This run uses the IHP SG13G2 PDK with a modified .lib file. The gates' delay, capacitance and power values were changed, so the results differ from those of the original IHP SG13G2. The other PDK files (.lef, .gds, wire RC) are unchanged.

===== src/rtl/fpm_arbiter.sv =====
// -----------------------------------------------------------------------------
// fpm_arbiter
//
// Round-robin arbiter and sequencer sharing one floating-point multiplier among
// NREQ requesters. One operation may issue per cycle. The winning requester's
// operands are registered onto fp_X/fp_Y/r_mode. A tag carrying the requester
// id travels down a LAT+1 stage delay line that matches the multiplier latency.
// When the tag reaches the end, the multiplier result and flags are registered
// and returned to that requester with a one-cycle strobe.
//
// Handshake: a request is taken in any cycle where req_valid[i] && req_ready[i].
// req_ready is one-hot (or zero) and may depend on req_valid. Requesters hold
// req_valid and operands until taken. Responses have no backpressure.
//
// Optional feature (macro FPM_ARB_STATS_EN):
//   Adds per-requester saturating 16-bit grant counters.
//   stat_sel selects a counter; stat_sel_cnt shows it one cycle later.
//
// Parameters:
//   NREQ  number of requesters (2..8)
//   LAT   multiplier latency in cycles (0 = combinational)
//
// Ports:
//   clk, rst            clock, synchronous active-high reset
//   en                  grant enable (low: no new grants, in-flight ops drain)
//   req_valid/ready     per-requester request / one-hot grant
//   req_X, req_Y        packed operands, requester i at [32i+31:32i]
//   req_rmode           packed rounding modes, requester i at [3i+2:3i]
//   fp_X, fp_Y, r_mode  registered multiplier operands
//   fp_Z, ovrf, udrf    multiplier result and flags
//   rsp_valid           one-hot single-cycle response strobe
//   rsp_Z, rsp_ovrf,
//   rsp_udrf            registered result and flags for the strobed requester
//   busy                high while any tag is in the delay line
//   stat_sel,
//   stat_sel_cnt        (FPM_ARB_STATS_EN only) counter select / value
// -----------------------------------------------------------------------------
module fpm_arbiter #(
    parameter int NREQ = 4,
    parameter int LAT  = 2
) (
    input  logic                    clk,
    input  logic                    rst,
    input  logic                    en,
`ifdef FPM_ARB_STATS_EN
    input  logic [$clog2(NREQ)-1:0] stat_sel,
    output logic [15:0]             stat_sel_cnt,
`endif
    input  logic [NREQ-1:0]         req_valid,
    output logic [NREQ-1:0]         req_ready,
    input  logic [NREQ*32-1:0]      req_X,
    input  logic [NREQ*32-1:0]      req_Y,
    input  logic [NREQ*3-1:0]       req_rmode,
    output logic [31:0]             fp_X,
    output logic [31:0]             fp_Y,
    output logic [2:0]              r_mode,
    input  logic [31:0]             fp_Z,
    input  logic                    ovrf,
    input  logic                    udrf,
    output logic [NREQ-1:0]         rsp_valid,
    output logic [31:0]             rsp_Z,
    output logic                    rsp_ovrf,
    output logic                    rsp_udrf,
    output logic                    busy
);

    localparam int PW = $clog2(NREQ);

    // Round-robin pointer: id of the most recently granted requester.
    logic [PW-1:0]   r_last;

    // Issue stage registers.
    logic [31:0]     r_fp_x;
    logic [31:0]     r_fp_y;
    logic [2:0]      r_rmode;

    // Tag delay line: stage 0 is loaded on the handshake edge, so stage LAT
    // is valid exactly in the cycle whose closing edge samples fp_Z.
    logic [LAT:0]    r_tag_v;
    logic [PW-1:0]   r_tag_id [LAT+1];

    // Response registers.
    logic [NREQ-1:0] r_rsp_valid;
    logic [31:0]     r_rsp_z;
    logic            r_rsp_ovrf;
    logic            r_rsp_udrf;

    // Grant search.
    logic            w_found;
    logic [PW-1:0]   w_gnt_id;
    logic [PW-1:0]   w_cand;
    int              w_idx;
    logic            w_hs;

    // Scan requesters starting just after the last winner, wrapping modulo
    // NREQ; the first active one wins.
    always_comb begin
        w_found  = 1'b0;
        w_gnt_id = '0;
        w_cand   = '0;
        w_idx    = 0;
        for (int k = 1; k <= NREQ; k++) begin
            w_idx  = (int'(r_last) + k) % NREQ;
            w_cand = PW'(w_idx);
            if (!w_found && req_valid[w_cand]) begin
                w_found  = 1'b1;
                w_gnt_id = w_cand;
            end
        end
    end

    assign w_hs      = w_found & en & ~rst;
    assign req_ready = w_hs ? (NREQ'(1) << w_gnt_id) : '0;

    always_ff @(posedge clk) begin
        if (rst) begin
            r_last      <= PW'(NREQ - 1);
            r_fp_x      <= '0;
            r_fp_y      <= '0;
            r_rmode     <= '0;
            r_tag_v     <= '0;
            for (int s = 0; s <= LAT; s++) begin
                r_tag_id[s] <= '0;
            end
            r_rsp_valid <= '0;
            r_rsp_z     <= '0;
            r_rsp_ovrf  <= 1'b0;
            r_rsp_udrf  <= 1'b0;
        end else begin
            if (w_hs) begin
                r_last  <= w_gnt_id;
                r_fp_x  <= req_X[32*w_gnt_id +: 32];
                r_fp_y  <= req_Y[32*w_gnt_id +: 32];
                r_rmode <= req_rmode[3*w_gnt_id +: 3];
            end

            // An idle cycle pushes an invalid tag; the id is don't-care then.
            r_tag_v[0]  <= w_hs;
            r_tag_id[0] <= w_gnt_id;
            for (int s = 1; s <= LAT; s++) begin
                r_tag_v[s]  <= r_tag_v[s-1];
                r_tag_id[s] <= r_tag_id[s-1];
            end

            // Result data holds between responses; only the strobe clears.
            if (r_tag_v[LAT]) begin
                r_rsp_valid <= NREQ'(1) << r_tag_id[LAT];
                r_rsp_z     <= fp_Z;
                r_rsp_ovrf  <= ovrf;
                r_rsp_udrf  <= udrf;
            end else begin
                r_rsp_valid <= '0;
            end
        end
    end

    assign fp_X      = r_fp_x;
    assign fp_Y      = r_fp_y;
    assign r_mode    = r_rmode;
    assign rsp_valid = r_rsp_valid;
    assign rsp_Z     = r_rsp_z;
    assign rsp_ovrf  = r_rsp_ovrf;
    assign rsp_udrf  = r_rsp_udrf;
    assign busy      = |r_tag_v;

`ifdef FPM_ARB_STATS_EN
    logic [15:0] r_cnt [NREQ];
    logic [15:0] r_stat_cnt;

    always_ff @(posedge clk) begin
        if (rst) begin
            for (int i = 0; i < NREQ; i++) begin
                r_cnt[i] <= '0;
            end
            r_stat_cnt <= '0;
        end else begin
            // Counters stick at 0xFFFF instead of wrapping.
            if (w_hs && (r_cnt[w_gnt_id] != 16'hFFFF)) begin
                r_cnt[w_gnt_id] <= r_cnt[w_gnt_id] + 16'd1;
            end
            // Selects beyond NREQ-1 (non power-of-two NREQ) read as zero.
            r_stat_cnt <= (int'(stat_sel) < NREQ) ? r_cnt[stat_sel] : 16'd0;
        end
    end

    assign stat_sel_cnt = r_stat_cnt;
`endif

endmodule


===== config.mk =====
export PLATFORM = ihp-sg13g2
export DESIGN_NAME = fpm_arbiter
export DESIGN_NICKNAME = d
export VERILOG_FILES = /design/src/rtl/fpm_arbiter.sv
export SDC_FILE = /design/constraint.sdc
export NUM_CORES = 1
export LEC_CHECK = 0
export ABC_AREA = 1
export BUFFER_PORTS_ARGS = -buffer_cell sg13g2_buf_1
export CORE_MARGIN = 22
export CORE_UTILIZATION = 26
export DETAILED_ROUTE_END_ITERATION = 16
export GPL_TIMING_DRIVEN = 1
export LIB_FILES = /design/modified/sg13g2_stdcell_typ_1p20V_25C.lib
export PLACE_DENSITY = 0.53
export SLEW_MARGIN = 20
export SYNTH_ARGS = -nofsm -noshare
export SYNTH_HDL_FRONTEND = slang
export SYNTH_SLANG_ARGS = --single-unit

===== constraint.sdc =====
create_clock -name clk -period 0.9 [get_ports clk]
set_input_delay 0.045 -clock clk [delete_from_list [all_inputs] [get_ports clk]]
set_output_delay 0.045 -clock clk [all_outputs]
set_load 0.005 [all_outputs]

===== ihp-sg13g2_excerpts/config.mk =====
# From ihp-sg13g2/config.mk (excerpt)
# The design's config.mk overrides what is set with ?=.
export DONT_USE_CELLS += \
sg13g2_lgcp_1 \
sg13g2_sighold \
sg13g2_slgcp_1 \
sg13g2_dfrbp_2
export IO_PLACER_V ?= Metal2
export IO_PLACER_H ?= Metal3
export MIN_ROUTING_LAYER    ?= Metal2
export MAX_ROUTING_LAYER    ?= Metal5

===== ihp-sg13g2_excerpts/tech.lef =====
# From ihp-sg13g2/lef/sg13g2_tech.lef (excerpt)
LAYER Metal2
  TYPE ROUTING ;
  DIRECTION VERTICAL ;
  PITCH 0.48 ;
  WIDTH 0.20 ;
END Metal2
LAYER Metal3
  TYPE ROUTING ;
  DIRECTION HORIZONTAL ;
  PITCH 0.42 ;
  WIDTH 0.20 ;
END Metal3
LAYER Metal4
  TYPE ROUTING ;
  DIRECTION VERTICAL ;
  PITCH 0.48 ;
  WIDTH 0.20 ;
END Metal4
LAYER Metal5
  TYPE ROUTING ;
  DIRECTION HORIZONTAL ;
  PITCH 0.42 ;
  WIDTH 0.20 ;
END Metal5
# From ihp-sg13g2/lef/sg13g2_stdcell.lef (excerpt)
SITE CoreSite
  CLASS CORE ;
  SIZE 0.48 BY 3.78 ;
END CoreSite

===== ihp-sg13g2_excerpts/setRC.tcl =====
# From ihp-sg13g2/setRC.tcl (excerpt)
# kohm/um and pF/um, for estimates until the routed wires are extracted.
set_layer_rc -layer Metal2 -resistance 2.53519E-03 -capacitance 1.69121E-04
set_layer_rc -layer Metal3 -resistance 1.54329E-03 -capacitance 1.82832E-04
set_layer_rc -layer Metal4 -resistance 6.31424E-04 -capacitance 1.66454E-04
set_layer_rc -layer Metal5 -resistance 6.84051E-04 -capacitance 8.57431E-05
set_wire_rc -signal -resistance 2.07259E-03 -capacitance 1.73072E-04
set_wire_rc -clock -resistance 2.48603E-03 -capacitance 1.44812E-04

===== ihp-sg13g2_excerpts/modified/cells.lib =====
/* modified .lib (not the original values) */
/* An excerpt, not the whole library; the values are the modified ones that the flow read. Cells:
   for some kinds of gate, the type with the most total area after synthesis (run 1). Some cells of
   the worst setup path after synthesis (run 1) are included. Delay tables are given for some arcs
   of that path, cut to the rows and columns near its slews and loads. The other tables are samples,
   cut to their first index points. Everything else is left out. */
/* /design/modified/sg13g2_stdcell_typ_1p20V_25C.lib (modified) */
library (sg13g2_stdcell_typ_1p20V_25C) {
  delay_model : table_lookup;
  capacitive_load_unit (1,pf);
  leakage_power_unit : "1pW";
  time_unit : "1ns";
  voltage_unit : "1V";
  nom_voltage : 1.2;
  power_lut_template (POWER_7x7ds1) {
    variable_1 : input_transition_time;
    variable_2 : total_output_net_capacitance;
  }
  lu_table_template (TIMING_DELAY_7x7ds1) {
    variable_1 : input_net_transition;
    variable_2 : total_output_net_capacitance;
  }
  power_lut_template (passive_POWER_7x1ds1) {
    variable_1 : input_transition_time;
  }
  cell (sg13g2_buf_16) {
    area : 45.36;
    pin (X) {
      direction : "output";
      function : "A";
      max_capacitance : 4.8;
      timing () {
        related_pin : "A";
        timing_sense : positive_unate;
        timing_type : combinational;
        cell_fall (TIMING_DELAY_7x7ds1) {
          index_1 ("0.0186, 0.0966");
          index_2 ("0.001, 0.3744, 0.624");
          values ( \
            "0.0460797, 0.0945788, 0.120678", \
            "0.0731146, 0.122558, 0.148593" \
          );
        }
      }
    }
    pin (A) {
      direction : "input";
      capacitance : 0.0161974;
    }
  }
  cell (sg13g2_buf_8) {
    area : 23.5872;
    cell_leakage_power : 914.351;
    pin (X) {
      direction : "output";
      function : "A";
      max_capacitance : 2.4;
    }
    pin (A) {
      direction : "input";
      capacitance : 0.00813749;
    }
  }
  cell (sg13g2_dfrbpq_1) {
    area : 48.9888;
    cell_leakage_power : 398.202;
    pin (Q) {
      direction : "output";
      function : "IQ";
      max_capacitance : 0.3;
      timing () {
        related_pin : "CLK";
        timing_sense : non_unate;
        timing_type : rising_edge;
        cell_rise (TIMING_DELAY_7x7ds1) {
          index_1 ("0.0186, 0.0966, 0.174");
          index_2 ("0.001, 0.0234");
          values ( \
            "0.118797, 0.168383", \
            "0.147351, 0.197374", \
            "0.16686, 0.21679" \
          );
        }
      }
    }
    pin (CLK) {
      direction : "input";
      capacitance : 0.0034898;
      internal_power () {
        rise_power (passive_POWER_7x1ds1) {
          index_1 ("0.0186, 0.0966, 0.174");
          values ( \
            "0.0157969, 0.0152445, 0.0152823" \
          );
        }
      }
    }
    pin (D) {
      direction : "input";
      capacitance : 0.00178872;
    }
    pin (RESET_B) {
      direction : "input";
      capacitance : 0.00640919;
    }
    ff (IQ,IQN) {
      clear : "RESET_B'";
      clocked_on : "CLK";
      next_state : "D";
    }
  }
  cell (sg13g2_inv_1) {
    area : 5.4432;
    cell_leakage_power : 51.0326;
    pin (Y) {
      direction : "output";
      function : "!(A)";
      max_capacitance : 0.3;
    }
    pin (A) {
      direction : "input";
      capacitance : 0.00355564;
    }
  }
  cell (sg13g2_inv_2) {
    area : 7.2576;
    pin (Y) {
      direction : "output";
      function : "!(A)";
      max_capacitance : 0.6;
      timing () {
        related_pin : "A";
        timing_sense : negative_unate;
        timing_type : combinational;
        cell_rise (TIMING_DELAY_7x7ds1) {
          index_1 ("0.0186, 0.0966");
          index_2 ("0.001, 0.0468");
          values ( \
            "0.0166301, 0.078401", \
            "0.0313071, 0.117846" \
          );
        }
      }
    }
    pin (A) {
      direction : "input";
      capacitance : 0.00703685;
    }
  }
  cell (sg13g2_nand2_1) {
    area : 7.2576;
    pin (Y) {
      direction : "output";
      function : "!(A*B)";
      max_capacitance : 0.3;
      timing () {
        related_pin : "A";
        timing_sense : negative_unate;
        timing_type : combinational;
        cell_fall (TIMING_DELAY_7x7ds1) {
          index_1 ("0.0186, 0.0966");
          index_2 ("0.001, 0.0234");
          values ( \
            "0.0159791, 0.0657953", \
            "0.0280535, 0.0877675" \
          );
        }
      }
    }
    pin (A) {
      direction : "input";
      capacitance : 0.00291479;
    }
    pin (B) {
      direction : "input";
      capacitance : 0.0030079;
    }
  }
  cell (sg13g2_nand3_1) {
    area : 9.072;
    cell_leakage_power : 115.084;
    pin (Y) {
      direction : "output";
      function : "!(A*B*C)";
      max_capacitance : 0.3;
      internal_power () {
        related_pin : "C";
        rise_power (POWER_7x7ds1) {
          index_1 ("0.0186, 0.0966, 0.174");
          index_2 ("0.001, 0.0234, 0.039");
          values ( \
            "0.00416778, 0.0041889, 0.0041187", \
            "0.00379154, 0.00399983, 0.00398955", \
            "0.00389767, 0.00389987, 0.0039562" \
          );
        }
      }
    }
    pin (A) {
      direction : "input";
      capacitance : 0.00290857;
    }
    pin (B) {
      direction : "input";
      capacitance : 0.00303958;
    }
    pin (C) {
      direction : "input";
      capacitance : 0.00300896;
    }
  }
  cell (sg13g2_nor2_1) {
    area : 7.2576;
    cell_leakage_power : 131.848;
    pin (Y) {
      direction : "output";
      function : "!(A+B)";
      max_capacitance : 0.3;
      timing () {
        related_pin : "A";
        timing_sense : negative_unate;
        timing_type : combinational;
        cell_rise (TIMING_DELAY_7x7ds1) {
          index_1 ("0.0186, 0.0966");
          index_2 ("0.001, 0.0234");
          values ( \
            "0.0364947, 0.150438", \
            "0.0570812, 0.177515" \
          );
        }
      }
    }
    pin (A) {
      direction : "input";
      capacitance : 0.00352719;
    }
    pin (B) {
      direction : "input";
      capacitance : 0.00338611;
    }
  }
  cell (sg13g2_o21ai_1) {
    area : 9.072;
    cell_leakage_power : 122.841;
    pin (Y) {
      direction : "output";
      function : "!((A1+A2)*B1)";
      max_capacitance : 0.3;
      timing () {
        related_pin : "A1";
        timing_sense : negative_unate;
        timing_type : combinational;
        cell_rise (TIMING_DELAY_7x7ds1) {
          index_1 ("0.0186, 0.0966, 0.174");
          index_2 ("0.001, 0.0234, 0.039");
          values ( \
            "0.035426, 0.118522, 0.175422", \
            "0.0505346, 0.135697, 0.192746", \
            "0.0603585, 0.150395, 0.207653" \
          );
        }
      }
      internal_power () {
        related_pin : "B1";
        rise_power (POWER_7x7ds1) {
          index_1 ("0.0186, 0.0966, 0.174");
          index_2 ("0.001, 0.0234");
          values ( \
            "0.00170888, 0.00222709", \
            "0.00155412, 0.00198893", \
            "0.00170374, 0.00184296" \
          );
        }
      }
    }
    pin (A1) {
      direction : "input";
      capacitance : 0.00320297;
    }
    pin (A2) {
      direction : "input";
      capacitance : 0.00317357;
    }
    pin (B1) {
      direction : "input";
      capacitance : 0.00304915;
    }
  }
  cell (sg13g2_tiehi) {
    area : 7.2576;
    cell_leakage_power : 46.4529;
    pin (L_HI) {
      direction : "output";
      function : "1";
    }
  }
  cell (sg13g2_xnor2_1) {
    area : 14.5152;
    cell_leakage_power : 299.941;
    pin (Y) {
      direction : "output";
      function : "!(A^B)";
      max_capacitance : 0.3;
      timing () {
        related_pin : "B";
        timing_sense : non_unate;
        timing_type : combinational;
        cell_rise (TIMING_DELAY_7x7ds1) {
          index_1 ("0.0186, 0.0966");
          index_2 ("0.001, 0.0234");
          values ( \
            "0.0348836, 0.133355", \
            "0.0558249, 0.160005" \
          );
        }
      }
    }
    pin (A) {
      direction : "input";
      capacitance : 0.00567801;
    }
    pin (B) {
      direction : "input";
      capacitance : 0.00513919;
    }
  }
}

The following results are with the modified .lib, not the original.
---- Yosys cells after proc, flatten, opt, wreduce, memory -nomap -nowiden ----
Memory sizes are Yosys's and may differ from the RTL's.
Cells that the tools add are included.
word-level totals
  bits in registers ....................... 110
  bits in writable memories ............... 6
  bits of input ports ..................... 309
  word-level logic and storage cells ...... 62
  memories kept ........................... 1
memory list
  name      depth  width  read ports  clocked after memory_dff  wr ports  line  source
  r_tag_id  3      2      3           0                         3         80    logic [PW-1:0] r_tag_id [LAT+1];
operators by class
  add/sub/neg operators ................... 4
  $mul .................................... 1
  order comparisons ....................... 4
  shift operators ......................... 5
  multiplexer cells ....................... 23
  bitwise logic cells ..................... 7
  reduce and logical (&&, ||, !) cells .... 8
operators with widths
  operator                                                               number
  128-bit by 8-bit indexed part select with 32-bit output                2
  2-bit two-way mux                                                      7
  2-bit by 3-bit < comparator with 1-bit output (second input constant)  4
  12-bit by 5-bit indexed part select with 3-bit output                  1
  1-bit two-way mux                                                      11
  1-bit binary-select mux with 2-bit select                              4
  1-bit by 2-bit left shift with 4-bit output (first input constant)     2
  2-bit by 1-bit adder with 2-bit output (second input constant)         2
  2-bit adder (second input constant)                                    2
  2-bit by 2-bit multiplier with 4-bit output (first input constant)     1
  4-bit two-way mux                                                      1
  1-bit logical AND                                                      3
  1-bit zero test                                                        3
  1-bit bitwise OR                                                       3
  3-bit OR reduction                                                     1
  1-bit bitwise AND                                                      2
  1-bit NOT                                                              2
  2-bit OR reduction                                                     1

---- Longest topological paths before layout ----
Gate-level depths: netlist (run 1).
  word-level depth ........................ 16
  depth in mapped cells ................... 17
  gate-level depth less buffers ........... 13

---- Worst setup path after synthesis (run 1) ----
Ideal clock, no wire load.
  path type ............................... register to register
  start point ............................. reg r_last[0]
  end point ............................... reg r_fp_x[13] (netlist: fp_X[13])
  setup time .............................. 0.088 ns
  data arrival time ....................... 0.760 ns
  data required time ...................... 0.812 ns
  setup slack ............................. 0.052 ns
  cell stages (with the launch flop) ...... 16
  path buffers ............................ 5
  clock period less this slack ............ 0.848 ns
  path through ............................ dfrbpq_1 -> buf_16 -> buf_16 -> xnor2_1 -> nand2_2 -> nand2b_2 -> nand2_2 -> inv_2 -> nand3_1 -> buf_8 -> buf_16 -> buf_8 -> nand3_1 -> nand2_1 -> o21ai_1 -> nand2_1
between the ends
  word-level cells in the longest chain between the ends .. 15
  elaborated cells between the ends (all ways) .. 29
ends and longest elaborated chain
  element                                                                          line  source
  start, declared                                                                  70    logic [PW-1:0] r_last;
  start signal, assigned                                                           117   r_last <= PW'(NREQ - 1);
  start signal, assigned                                                           131   r_last <= w_gnt_id;
  branches (longest 15 deep; another with 2-bit by 1-bit adder with 2-bit output)  n/a
  end signal, assigned                                                             132   r_fp_x <= req_X[32*w_gnt_id +: 32];
  end, declared                                                                    73    logic [31:0] r_fp_x;
Parallel ways; which one is timed is not known. The select of a mux whose other input is x is not followed.
A chain may end at the register's enable or synchronous reset.

---- Worst setup path in the final report (run 1) ----
  start point ............................. reg r_last[0]
  end point ............................... reg r_fp_x[18] (netlist: fp_X[18])
The elaborated chain is that of the path after synthesis.

---- The excerpt's cells in the synthesized netlist (run 1) ----
instances and area
  cell type         number  area (um^2)
  dfrbpq_1          116     5682.7
  nand3_1           376     3411.1
  nand2_1           234     1698.3
  o21ai_1           74      671.3
  buf_8             24      566.1
  inv_1             54      293.9
  buf_16            6       272.2
  nor2_1            3       21.8
  inv_2             2       14.5
  xnor2_1           1       14.5
  tiehi             1       7.3
  other types (12)  160     1603.9
  total             1051    14257.6

---- Slew, load and delay along the worst setup path after synthesis (run 1) ----
Ideal clock, no wire load.
launch
  path type ............................... register to register
  launch clock arrival .................... 0.0000 ns
arc by arc
  cell type  arc       transitions   input slew (ns)  load (pF)  cell delay (ns)
  dfrbpq_1   CLK -> Q  rise -> rise  0.0000           0.0165     0.1462
  buf_16     A -> X    rise -> rise  0.0582           0.0541     0.0625
  buf_16     A -> X    rise -> rise  0.0212           0.0323     0.0463
  xnor2_1    B -> Y    rise -> rise  0.0162           0.0089     0.0688
  nand2_2    A -> Y    rise -> fall  0.0764           0.0113     0.0368
  nand2b_2   B -> Y    fall -> rise  0.0292           0.0057     0.0159
  nand2_2    A -> Y    rise -> fall  0.0159           0.0069     0.0212
  inv_2      A -> Y    fall -> rise  0.0184           0.0031     0.0194
  nand3_1    C -> Y    rise -> fall  0.0132           0.0080     0.0517
  buf_8      A -> X    fall -> fall  0.0473           0.0592     0.0711
  buf_16     A -> X    fall -> fall  0.0279           0.0800     0.0596
  buf_8      A -> X    fall -> fall  0.0227           0.0289     0.0546
  nand3_1    C -> Y    fall -> rise  0.0193           0.0031     0.0200
  nand2_1    B -> Y    rise -> fall  0.0172           0.0031     0.0230
  o21ai_1    A1 -> Y   fall -> rise  0.0160           0.0030     0.0422
  nand2_1    A -> Y    rise -> fall  0.0350           0.0018     0.0204
end of the path
  data arrival time ....................... 0.7597 ns
  data required time ...................... 0.8122 ns
  setup slack ............................. 0.0525 ns

The following results are with the modified .lib, not the original.
==> flow_summary_export.csv, run 1 <==
group,metric,value,unit
global_route,track_usage,0.0989,
floorplanning,io_pins,419,
place,hpwlAfterDp,41.0,mm
min_path,min-delay-start,"rst",
setup_path,r2r_end,"fp_X[18]",
sta,final_max_slew_viol_count,0,
min_path,min_to,"rsp_valid[2]",
sta,period_share,1.20,
logic_synthesis,avgSynthCellArea,13.6,sq um
floorplanning,die_x,278,um
floorplanning,taps,0,
setup_path,critPathRequiredTime,1.06,ns
setup_path,reg2reg_setup_slack,-0.18,ns
global_route,antenna_found_initial,0,
place,place.port_buffers,418,
global_route,grt_first_pass_wirelength,86.1,mm
floorplanning,start_util,0.265,
logic_synthesis,netlist_area,14300,sq um
sta,slew_headroom,0.947,
routing,wirelength,59.7,mm
place,placed_cells,1666,
setup_path,critPathCaptureType,"flip-flop",
setup_path,arrival,1.24,ns
sta,drv_fanout,1,
cells_and_area,syn_to_final_growth,87.6,%
cells_and_area,drive_gt1_frac,0.120,
setup_path,reg2regPathDepth,19,
clock_tree,clk_path_buf_depth,3,
floorplanning,core_area,53900,sq um
run,maxCapViolations,0,
pwr,p_leak,1780,nW
logic_synthesis,ys_seq_area_frac,0.399,
place,placed_cell_area,18700,sq um
sta,rsz0062_at_grt,"yes",
routing,remaining_drc_errors,0,
cells_and_area,multi_input_area,6740,sq um
sta,worstMarginPinSlew,0.133,ns
cells_and_area,nets,2354,
global_route,grt_max_degree,17,
logic_synthesis,ys_seq_elements,116,
setup_path,r2r_start,"r_last[0]",
floorplanning,die_h,278,um
clock_tree,clk_pin_slew,0.02,ns
routing,drtAntennaViolNets,0,
clock_tree,clk_latency,0.26,ns
logic_synthesis,yosysUniqueCellTypes,23,
cells_and_area,nFillCells,3031,
floorplanning,die_area,77400,sq um
setup_path,critPathKind,"flip-flop to flip-flop",
sta,whs,0.0316,ns
setup_path,cp_max_fo,8,
cells_and_area,mostFrequentLayoutCells,"buf_1, nand3_1, dlygate4sd3_1, nand2_1, tiehi",
cells_and_area,utilization,0.496,
cells_and_area,diodes,0,
sta,min_period,1.08,ns
sta,hold_viol,0,
sta,setup_viol,70,
pwr,ir_drop,29.3,mV
outcome,violations,"fanout limit, setup timing",
cells_and_area,final_cells,2055,
outcome,status,"finished with violations",
place,routabilityCongestion,0.647,
routing,num_vias,11200,
setup_path,startpoint_type,"flip-flop",
pwr,powerDensity,1300,nW/um^2
clock_tree,cts_tree,"built",
global_route,overflow,0,
cells_and_area,fin_area,26700,sq um
cells_and_area,layout_commonest_cell,"buf_1",
clock_tree,cts_root_buf,"buf_8",
routing,drtIter0Drc,808,
sta,setup_ws,-0.181,ns
logic_synthesis,syn_inst,1051,
sta,fmax,925,MHz
routing,wl_per_cell,29.0,um
clock_tree,numCtsBuffers,49,
floorplanning,rows,61,
clock_tree,htree_num_levels,5,
min_path,holdPathStages,3,
clock_tree,clock-sinks,116,
routing,dr.pass1.iters,5,
sta,clock_skew,0.0137,ns
sta,fin_tns_setup,-8.11,ns
cells_and_area,regArea,5690,sq um
routing,avgViaCountPerCell,5.47,
global_route,first_global_vias,11500,
logic_synthesis,yosysWarnings,2,
min_path,hold_class,"input pin to flip-flop",
[metal layers]
metal,share of wire,track usage,wire (um),vias up
Metal5,0.0012,0,72,-
Metal4,0.071,0.0103,4240,14
Metal3,0.46,0.162,27600,607
Metal2,0.47,0.231,27800,5128
Metal1,-,-,-,5488
[synth_stat cells]
cell      number  area [sq um]
o21ai_1       74           671
nand3_1      376          3410
tiehi          1          7.26
inv_8          2          36.3
buf_16         6           272
nand2b_1      74           671
nor2_1         3          21.8
nand3b_1       1          12.7
buf_2         20           181
inv_4          1          10.9
buf_1         22           160
dfrbpq_1     116          5680
nor4_1         2          21.8
nand4_1        3          32.7
buf_8         24           566
inv_2          2          14.5
nor3_1         1          9.07
nand2_2        7          76.2
xnor2_1        1          14.5
nand2_1      234          1700
inv_1         54           294
buf_4         26           377
nand2b_2       1          14.5
[where the power goes]
part / internal [mW] / switching, mW / total, mW
clock: 8.24 / 2.25 / 10.5
combinational: 8.18 / 4.43 / 12.6
sequential: 11.4 / 0.274 / 11.7
total: 27.8 / 6.96 / 34.8
[flip-flops by register name, indices dropped and copies added (netlist names)]
register,cells
fp_X,32
fp_Y,32
r_last,2
r_mode,3
r_tag_id,6
r_tag_v,3
rsp_Z,32
rsp_ovrf,1
rsp_udrf,1
rsp_valid,4
[critical path, cell delays in order (launching register included)]
cell      delay (ns)
dfrbpq_2        0.15
buf_8           0.06
inv_8           0.02
nand2_2         0.01
nand2_2         0.03
nand2_2         0.02
nand2b_2        0.04
nand2_2         0.02
inv_2           0.02
nand3_1         0.07
buf_8           0.08
buf_1           0.06
buf_8           0.05
buf_8           0.06
buf_8           0.05
buf_8           0.05
nand3_1         0.03
nand2_2         0.03
o21ai_1         0.07
nand2_1         0.03
[final cells by class]
cell class,count,area share
flip-flops and latches,116,0.213
clock buffers,61,0.0628
tie cells,116,0.0315
repair buffers,926,0.427
multi-input cells,777,0.252
inverters,59,0.0141
[cells by family (layout without fill, tap and decap cells)]
logic type	count (synthesis)	after routing	synth area share
xor+xnor	1	1	0.00102
simple gates	702	702	0.419
compound gates	74	74	0.0471
other cells	1	116	0.000509
flops	116	116	0.399
buf+inv	157	1046	0.134
[per-stage QoR]
| step | power, mW | setup slack [ns] |
|---|---|---|
| CTS | 33.0 | -0.184 |
| detailed placement | 20.0 | -0.0610 |
| finish | 34.8 | -0.181 |
| global placement | 20.0 | -0.0482 |
| floorplan | 17.6 | 0.0525 |
| global route | 36.0 | -0.266 |
[how the worst max path moves through the flow]
stage               from            to  slack, ns  cells after the start
4_1_cts        r_last[0]  req_ready[1]      -0.18                     13
6_report       r_last[0]      fp_X[18]      -0.18                     19
3_5_place_dp   r_last[0]      fp_X[25]      -0.06                     16
2_1_floorplan  r_last[0]      fp_X[13]       0.05                     15
3_3_place_gp   r_last[0]      fp_X[25]      -0.05                     16
5_1_grt        r_last[0]  req_ready[1]      -0.27                     13
[repair_timing]
action / 4_1_cts / 5_1_grt
setup endpoints to repair: 71 / 71
pin swaps: 34 / 42
hold buffers: 302 / 0
setup buffers: 20 / 9
hold endpoints to repair: 101 / 0
resized for setup: 75 / 81
Power figures use the tool's default switching activity.
==> inputs of run 2 (changes only) <==
--- a/config.mk
+++ b/config.mk
@@ -7,12 +7,12 @@
 export LEC_CHECK = 0
 export ABC_AREA = 1
 export BUFFER_PORTS_ARGS = -buffer_cell sg13g2_buf_1
-export CORE_MARGIN = 22
 export CORE_UTILIZATION = 26
 export DETAILED_ROUTE_END_ITERATION = 16
 export GPL_TIMING_DRIVEN = 1
 export LIB_FILES = /design/modified/sg13g2_stdcell_typ_1p20V_25C.lib
 export PLACE_DENSITY = 0.53
+export SKIP_CTS_REPAIR_TIMING = 1
 export SLEW_MARGIN = 20
 export SYNTH_ARGS = -nofsm -noshare
 export SYNTH_HDL_FRONTEND = slang
The following results are with the modified .lib, not the original.
==> flow_summary_export.csv, run 2 (synthesis gave the netlist of run 1 again) <==
group,metric,value,unit
setup_path,arrival,1.05,ns
floorplanning,io_pins,419,
run,maxCapViolations,0,
sta,drv_fanout,1,
routing,avgViaCountPerCell,5.38,
sta,whs,-0.00463,ns
place,hpwlAfterDp,39.6,mm
routing,wl_per_cell,27.6,um
cells_and_area,utilization,0.480,
clock_tree,htree_num_levels,5,
global_route,use_metal4,0,
min_path,hold_class,"input pin to flip-flop",
global_route,use_metal3,0.155,
routing,dr.pass1.iters,4,
sta,fin_tns_setup,-6.24,ns
clock_tree,clk_latency,0.25,ns
setup_path,crit_end,"req_ready[1]",
setup_path,reg2regPathDepth,16,
pwr,finalPower,33.0,mW
setup_path,path_cells,"buf_8, inv_8, nand2_2, nand2_2, buf_2, nand2b_2, buf_1, o21ai_1, inv_1, nand2_2, buf_8, nor3_2, buf_2, buf_2",
cells_and_area,regArea,5690,sq um
floorplanning,taps,0,
cells_and_area,final_cells,2058,
cells_and_area,nets,2357,
setup_path,critical-path-slowest-cell,"dfrbpq_2",
routing,wirelength,56.7,mm
setup_path,r2r_start,"r_last[0]",
setup_path,slowest_delay,0.14,ns
routing,drtAntennaViolNets,0,
global_route,busiest_layer,"Metal2",
global_route,overflow,0,
setup_path,critPathCaptureType,"primary output",
floorplanning,die_x,269,um
sta,hold_viol,1,
sta,setup_viol,71,
sta,worstMarginPinSlew,0.132,ns
global_route,grt_max_degree,17,
pwr,p_leak,1780,nW
setup_path,critPathTopFamily,"buffers and inverters",
routing,drtIter0Drc,733,
global_route,grt_use_metal2,0.181,
clock_tree,clk_pin_slew,0.02,ns
sta,clock_skew,0.00369,ns
cells_and_area,mostFrequentLayoutCells,"buf_1, nand3_1, dlygate4sd3_1, nand2_1, tiehi",
clock_tree,clk_path_buf_depth,3,
global_route,first_global_vias,9762,
cells_and_area,syn_to_final_growth,81.3,%
cells_and_area,layout_commonest_cell,"buf_1",
sta,final_max_slew_viol_count,0,
setup_path,startpoint_type,"flip-flop",
setup_path,reg2reg_setup_slack,-0.16,ns
setup_path,cp_max_fo,7,
clock_tree,cts_tree,"built",
place,routabilityCongestion,0.643,
clock_tree,numCtsBuffers,49,
outcome,status,"finished with violations",
setup_path,critPathRequiredTime,0.85,ns
setup_path,startpoint,"r_last[0]",
cells_and_area,drive_gt1_frac,0.107,
outcome,violations,"hold timing, fanout limit, setup timing",
floorplanning,start_util,0.265,
place,placed_cells,1696,
clock_tree,clock-sinks,116,
pwr,ir_drop,45.6,mV
sta,rsz0062_at_grt,"yes",
routing,num_vias,11100,
sta,period_share,1.22,
floorplanning,core_area,53900,sq um
sta,fmax,911,MHz
global_route,antenna_found_initial,0,
setup_path,path_buf_inv,8,
global_route,track_usage,0.0836,
setup_path,crit_cells,14,
cells_and_area,nFillCells,3156,
setup_path,critPathKind,"flip-flop to primary output",
pwr,powerDensity,1270,nW/um^2
setup_path,r2r_end,"fp_X[23]",
sta,slew_headroom,0.947,
cells_and_area,multi_input_area,6710,sq um
routing,remaining_drc_errors,0,
sta,min_period,1.10,ns
floorplanning,rows,61,
cells_and_area,diodes,0,
sta,setup_ws,-0.198,ns
clock_tree,cts_root_buf,"buf_8",
place,place.port_buffers,418,
global_route,grt_first_pass_wirelength,68.8,mm
floorplanning,die_h,269,um
floorplanning,die_area,72500,sq um
## run 2: how the worst min path moves through the flow
stage                         startpoint  depth (start not counted)        endpoint
after global routing           req_X[27]                          5        fp_X[27]
after floorplan                  fp_Z[0]                          3        rsp_Z[0]
after global placement    r_tag_id[0][0]                          2  r_tag_id[0][2]
after detailed placement  r_tag_id[0][1]                          2  r_tag_id[0][3]
after CTS                       fp_Z[29]                          4       rsp_Z[29]
final                          req_Y[66]                          5         fp_Y[2]
## run 2: power by group
part | switching (mW) | internal [mW]
registers | 0.248 | 11.4
logic | 4.26 | 6.52
clock network | 2.29 | 8.24
total | 6.80 | 26.2
## run 2: per-layer routing
layer   vias up  routed length [um]
Metal5        -                  81
Metal3      574               26000
Metal1     5494                   -
Metal2     4996               26500
Metal4        9                4120
## run 2: stage by stage
step | cell area [sq um] | setup slack (ns) | hold WS (ns)
2_1_floorplan | 15100 | 0.0525 | 0.144
3_3_place_gp | 19000 | -0.0754 | 0.181
3_5_place_dp | 19000 | -0.180 | 0.180
4_1_cts | 20700 | -0.302 | -0.0925
5_1_grt | 25900 | -0.267 | 0.000383
6_report | 25900 | -0.198 | -0.00463
## run 2: area by class of cell
class                   instances  area share
inverters                      59      0.0139
clock buffers                  61      0.0649
repair buffers                929       0.409
flip-flops and latches        116       0.220
tie cells                     116      0.0326
multi-input cells             777       0.259
## run 2: worst min-delay path, cell delays in order
cell,delay [ns]
buf_1,0.05
nand3_1,0.02
nand2_1,0.03
o21ai_1,0.06
nand2_1,0.02
==> inputs of run 3 (changes only) <==
--- a/config.mk
+++ b/config.mk
@@ -11,7 +11,7 @@
 export DETAILED_ROUTE_END_ITERATION = 16
 export GPL_TIMING_DRIVEN = 1
 export LIB_FILES = /design/modified/sg13g2_stdcell_typ_1p20V_25C.lib
-export PLACE_DENSITY = 0.53
+export PLACE_DENSITY = 0.51
 export SKIP_CTS_REPAIR_TIMING = 1
 export SLEW_MARGIN = 20
 export SYNTH_ARGS = -nofsm -noshare
==> constraint.sdc (replaced) <==
create_clock -name clk -period 1.12 [get_ports clk]
set_input_delay 0.056 -clock clk [delete_from_list [all_inputs] [get_ports clk]]
set_output_delay 0.056 -clock clk [all_outputs]
set_load 0.005 [all_outputs]
The following results are with the modified .lib, not the original.
==> flow_summary_export.csv, run 3 (synthesis gave the netlist of run 1 again) <==
group,metric,value,unit
outcome,status,"finished with violations",
outcome,violations,"hold timing, fanout limit",
min_path,holdPathStages,5,
global_route,grt_max_degree,17,
setup_path,slowest_delay,0.16,ns
floorplanning,io_pins,419,
clock_tree,numCtsBuffers,49,
sta,min_period,1.10,ns
clock_tree,cts_tree,"built",
place,hpwlAfterDp,38.6,mm
setup_path,reg2regPathDepth,18,
pwr,finalPower,25.2,mW
cells_and_area,fin_area,24400,sq um
global_route,grt_first_pass_wirelength,66.3,mm
place,routabilityCongestion,0.618,
setup_path,path_buf_inv,9,
setup_path,r2r_start,"r_last[0]",
sta,fmax,909,MHz
setup_path,path_cells,"buf_8, inv_8, nand2_1, nand2_2, nand2_1, nand2b_2, nand2_2, inv_2, nand3_1, buf_8, inv_16, buf_16, buf_16, nand3_1, inv_1, buf_2",
setup_path,critPathTopFamily,"buffers and inverters",
global_route,antenna_found_initial,0,
setup_path,startpoint,"r_last[0]",
cells_and_area,syn_to_final_growth,71.0,%
clock_tree,cts_root_buf,"buf_8",
setup_path,cp_max_fo,7,
clock_tree,clk_pin_slew,0.02,ns
floorplanning,die_area,72500,sq um
floorplanning,die_x,269,um
floorplanning,die_h,269,um
routing,metal4WireLength,2.83,mm
sta,drv_fanout,1,
cells_and_area,mostFrequentLayoutCells,"buf_1, nand3_1, dlygate4sd3_1, nand2_1, tiehi",
min_path,min-delay-start,"req_Y[29]",
pwr,powerDensity,1030,nW/um^2
cells_and_area,drive_gt1_frac,0.0822,
clock_tree,htree_num_levels,5,
floorplanning,rows,61,
sta,setup_viol,0,
min_path,min_to,"fp_Y[29]",
setup_path,arrival,1.04,ns
global_route,track_usage,0.0809,
place,placed_cells,1654,
routing,drtIter0Drc,573,
cells_and_area,layout_commonest_cell,"buf_1",
cells_and_area,utilization,0.452,
clock_tree,clock-sinks,116,
sta,rsz0062_at_grt,"yes",
setup_path,critical-path-slowest-cell,"dfrbpq_2",
sta,setup_ws,0.0200,ns
place,preCtsSetupSlack,-0.0471,ns
run,maxCapViolations,0,
pwr,ir_drop,27.6,mV
sta,whs,-0.00581,ns
place,placed_cell_area,18200,sq um
clock_tree,clk_path_buf_depth,3,
sta,final_max_slew_viol_count,0,
sta,slew_headroom,0.943,
sta,period_share,0.982,
global_route,first_global_vias,9541,
setup_path,reg2reg_setup_slack,0.04,ns
routing,metal2_length,25.1,mm
floorplanning,taps,0,
sta,clock_skew,0.00488,ns
clock_tree,clk_latency,0.25,ns
setup_path,critPathRequiredTime,1.06,ns
sta,hold_viol,3,
setup_path,critPathCaptureType,"primary output",
sta,fin_tns_setup,0,ns
setup_path,startpoint_type,"flip-flop",
place,place.port_buffers,418,
routing,wl_per_cell,26.6,um
floorplanning,core_area,53900,sq um
routing,dr.pass1.iters,4,
cells_and_area,final_cells,1984,
sta,worstMarginPinSlew,0.144,ns
pwr,p_leak,1810,nW
routing,metal3WireLength,24.8,mm
setup_path,critPathKind,"flip-flop to primary output",
routing,remaining_drc_errors,0,
routing,drtAntennaViolNets,0,
routing,num_vias,10500,
setup_path,r2r_end,"fp_X[22]",
floorplanning,start_util,0.265,
routing,avgViaCountPerCell,5.32,
min_path,hold_class,"input pin to flip-flop",
global_route,overflow,0,
cells_and_area,diodes,0,
cells_and_area,nets,2283,
routing,wirelength,52.8,mm
[run 3: cell count changes in the layout (fill, tap and decap cells not counted), sizes merged]
cell and delta:
dlygate4sd3 -35, buf -39
[run 3: power breakdown]
group          internal [mW]  switching [mW]  total [mW]
Clock                   6.62            1.79        8.41
Sequential              9.16           0.202        9.36
Combinational           4.21            3.18        7.39
Total                   20.0            5.17        25.2
[run 3: metal layers]
metal / share of wire / track usage / vias up
Metal5: 0.00066 / 0 / -
Metal4: 0.054 / 0.000948 / 4
Metal3: 0.47 / 0.149 / 414
Metal2: 0.48 / 0.175 / 4775
Metal1: - / - / 5352
[run 3: worst max path at each step]
| stage | endpoint | depth (start not counted) | slack [ns] |
|---|---|---|---|
| floorplan | fp_X[13] | 15 | 0.27 |
| global placement | fp_Y[4] | 13 | -0.06 |
| detailed placement | fp_Y[4] | 13 | -0.05 |
| CTS | req_ready[0] | 15 | -0.22 |
| global route | req_ready[0] | 12 | -0.07 |
| finish | req_ready[0] | 16 | 0.02 |
[run 3: area by class of cell]
type                    count  area, sq um
flip-flops and latches    116         5690
tie cells                 116          842
multi-input cells         777         6670
clock buffers              61         1680
inverters                  59          381
fillers                  3212        29500
repair buffers            855         9120
[run 3: worst reg2reg max path, stage delays in order (launching register included)]
cell      delay (ns)
dfrbpq_2        0.16
buf_8           0.06
inv_8           0.02
nand2_1         0.02
nand2_2         0.03
nand2_1         0.03
nand2b_2        0.04
nand2_2         0.02
inv_2           0.02
nand3_1         0.06
buf_8           0.08
inv_16          0.03
buf_2           0.09
buf_1           0.14
buf_1           0.08
nand3_1         0.03
nand2_1         0.03
o21ai_1         0.03
nand2_1         0.01
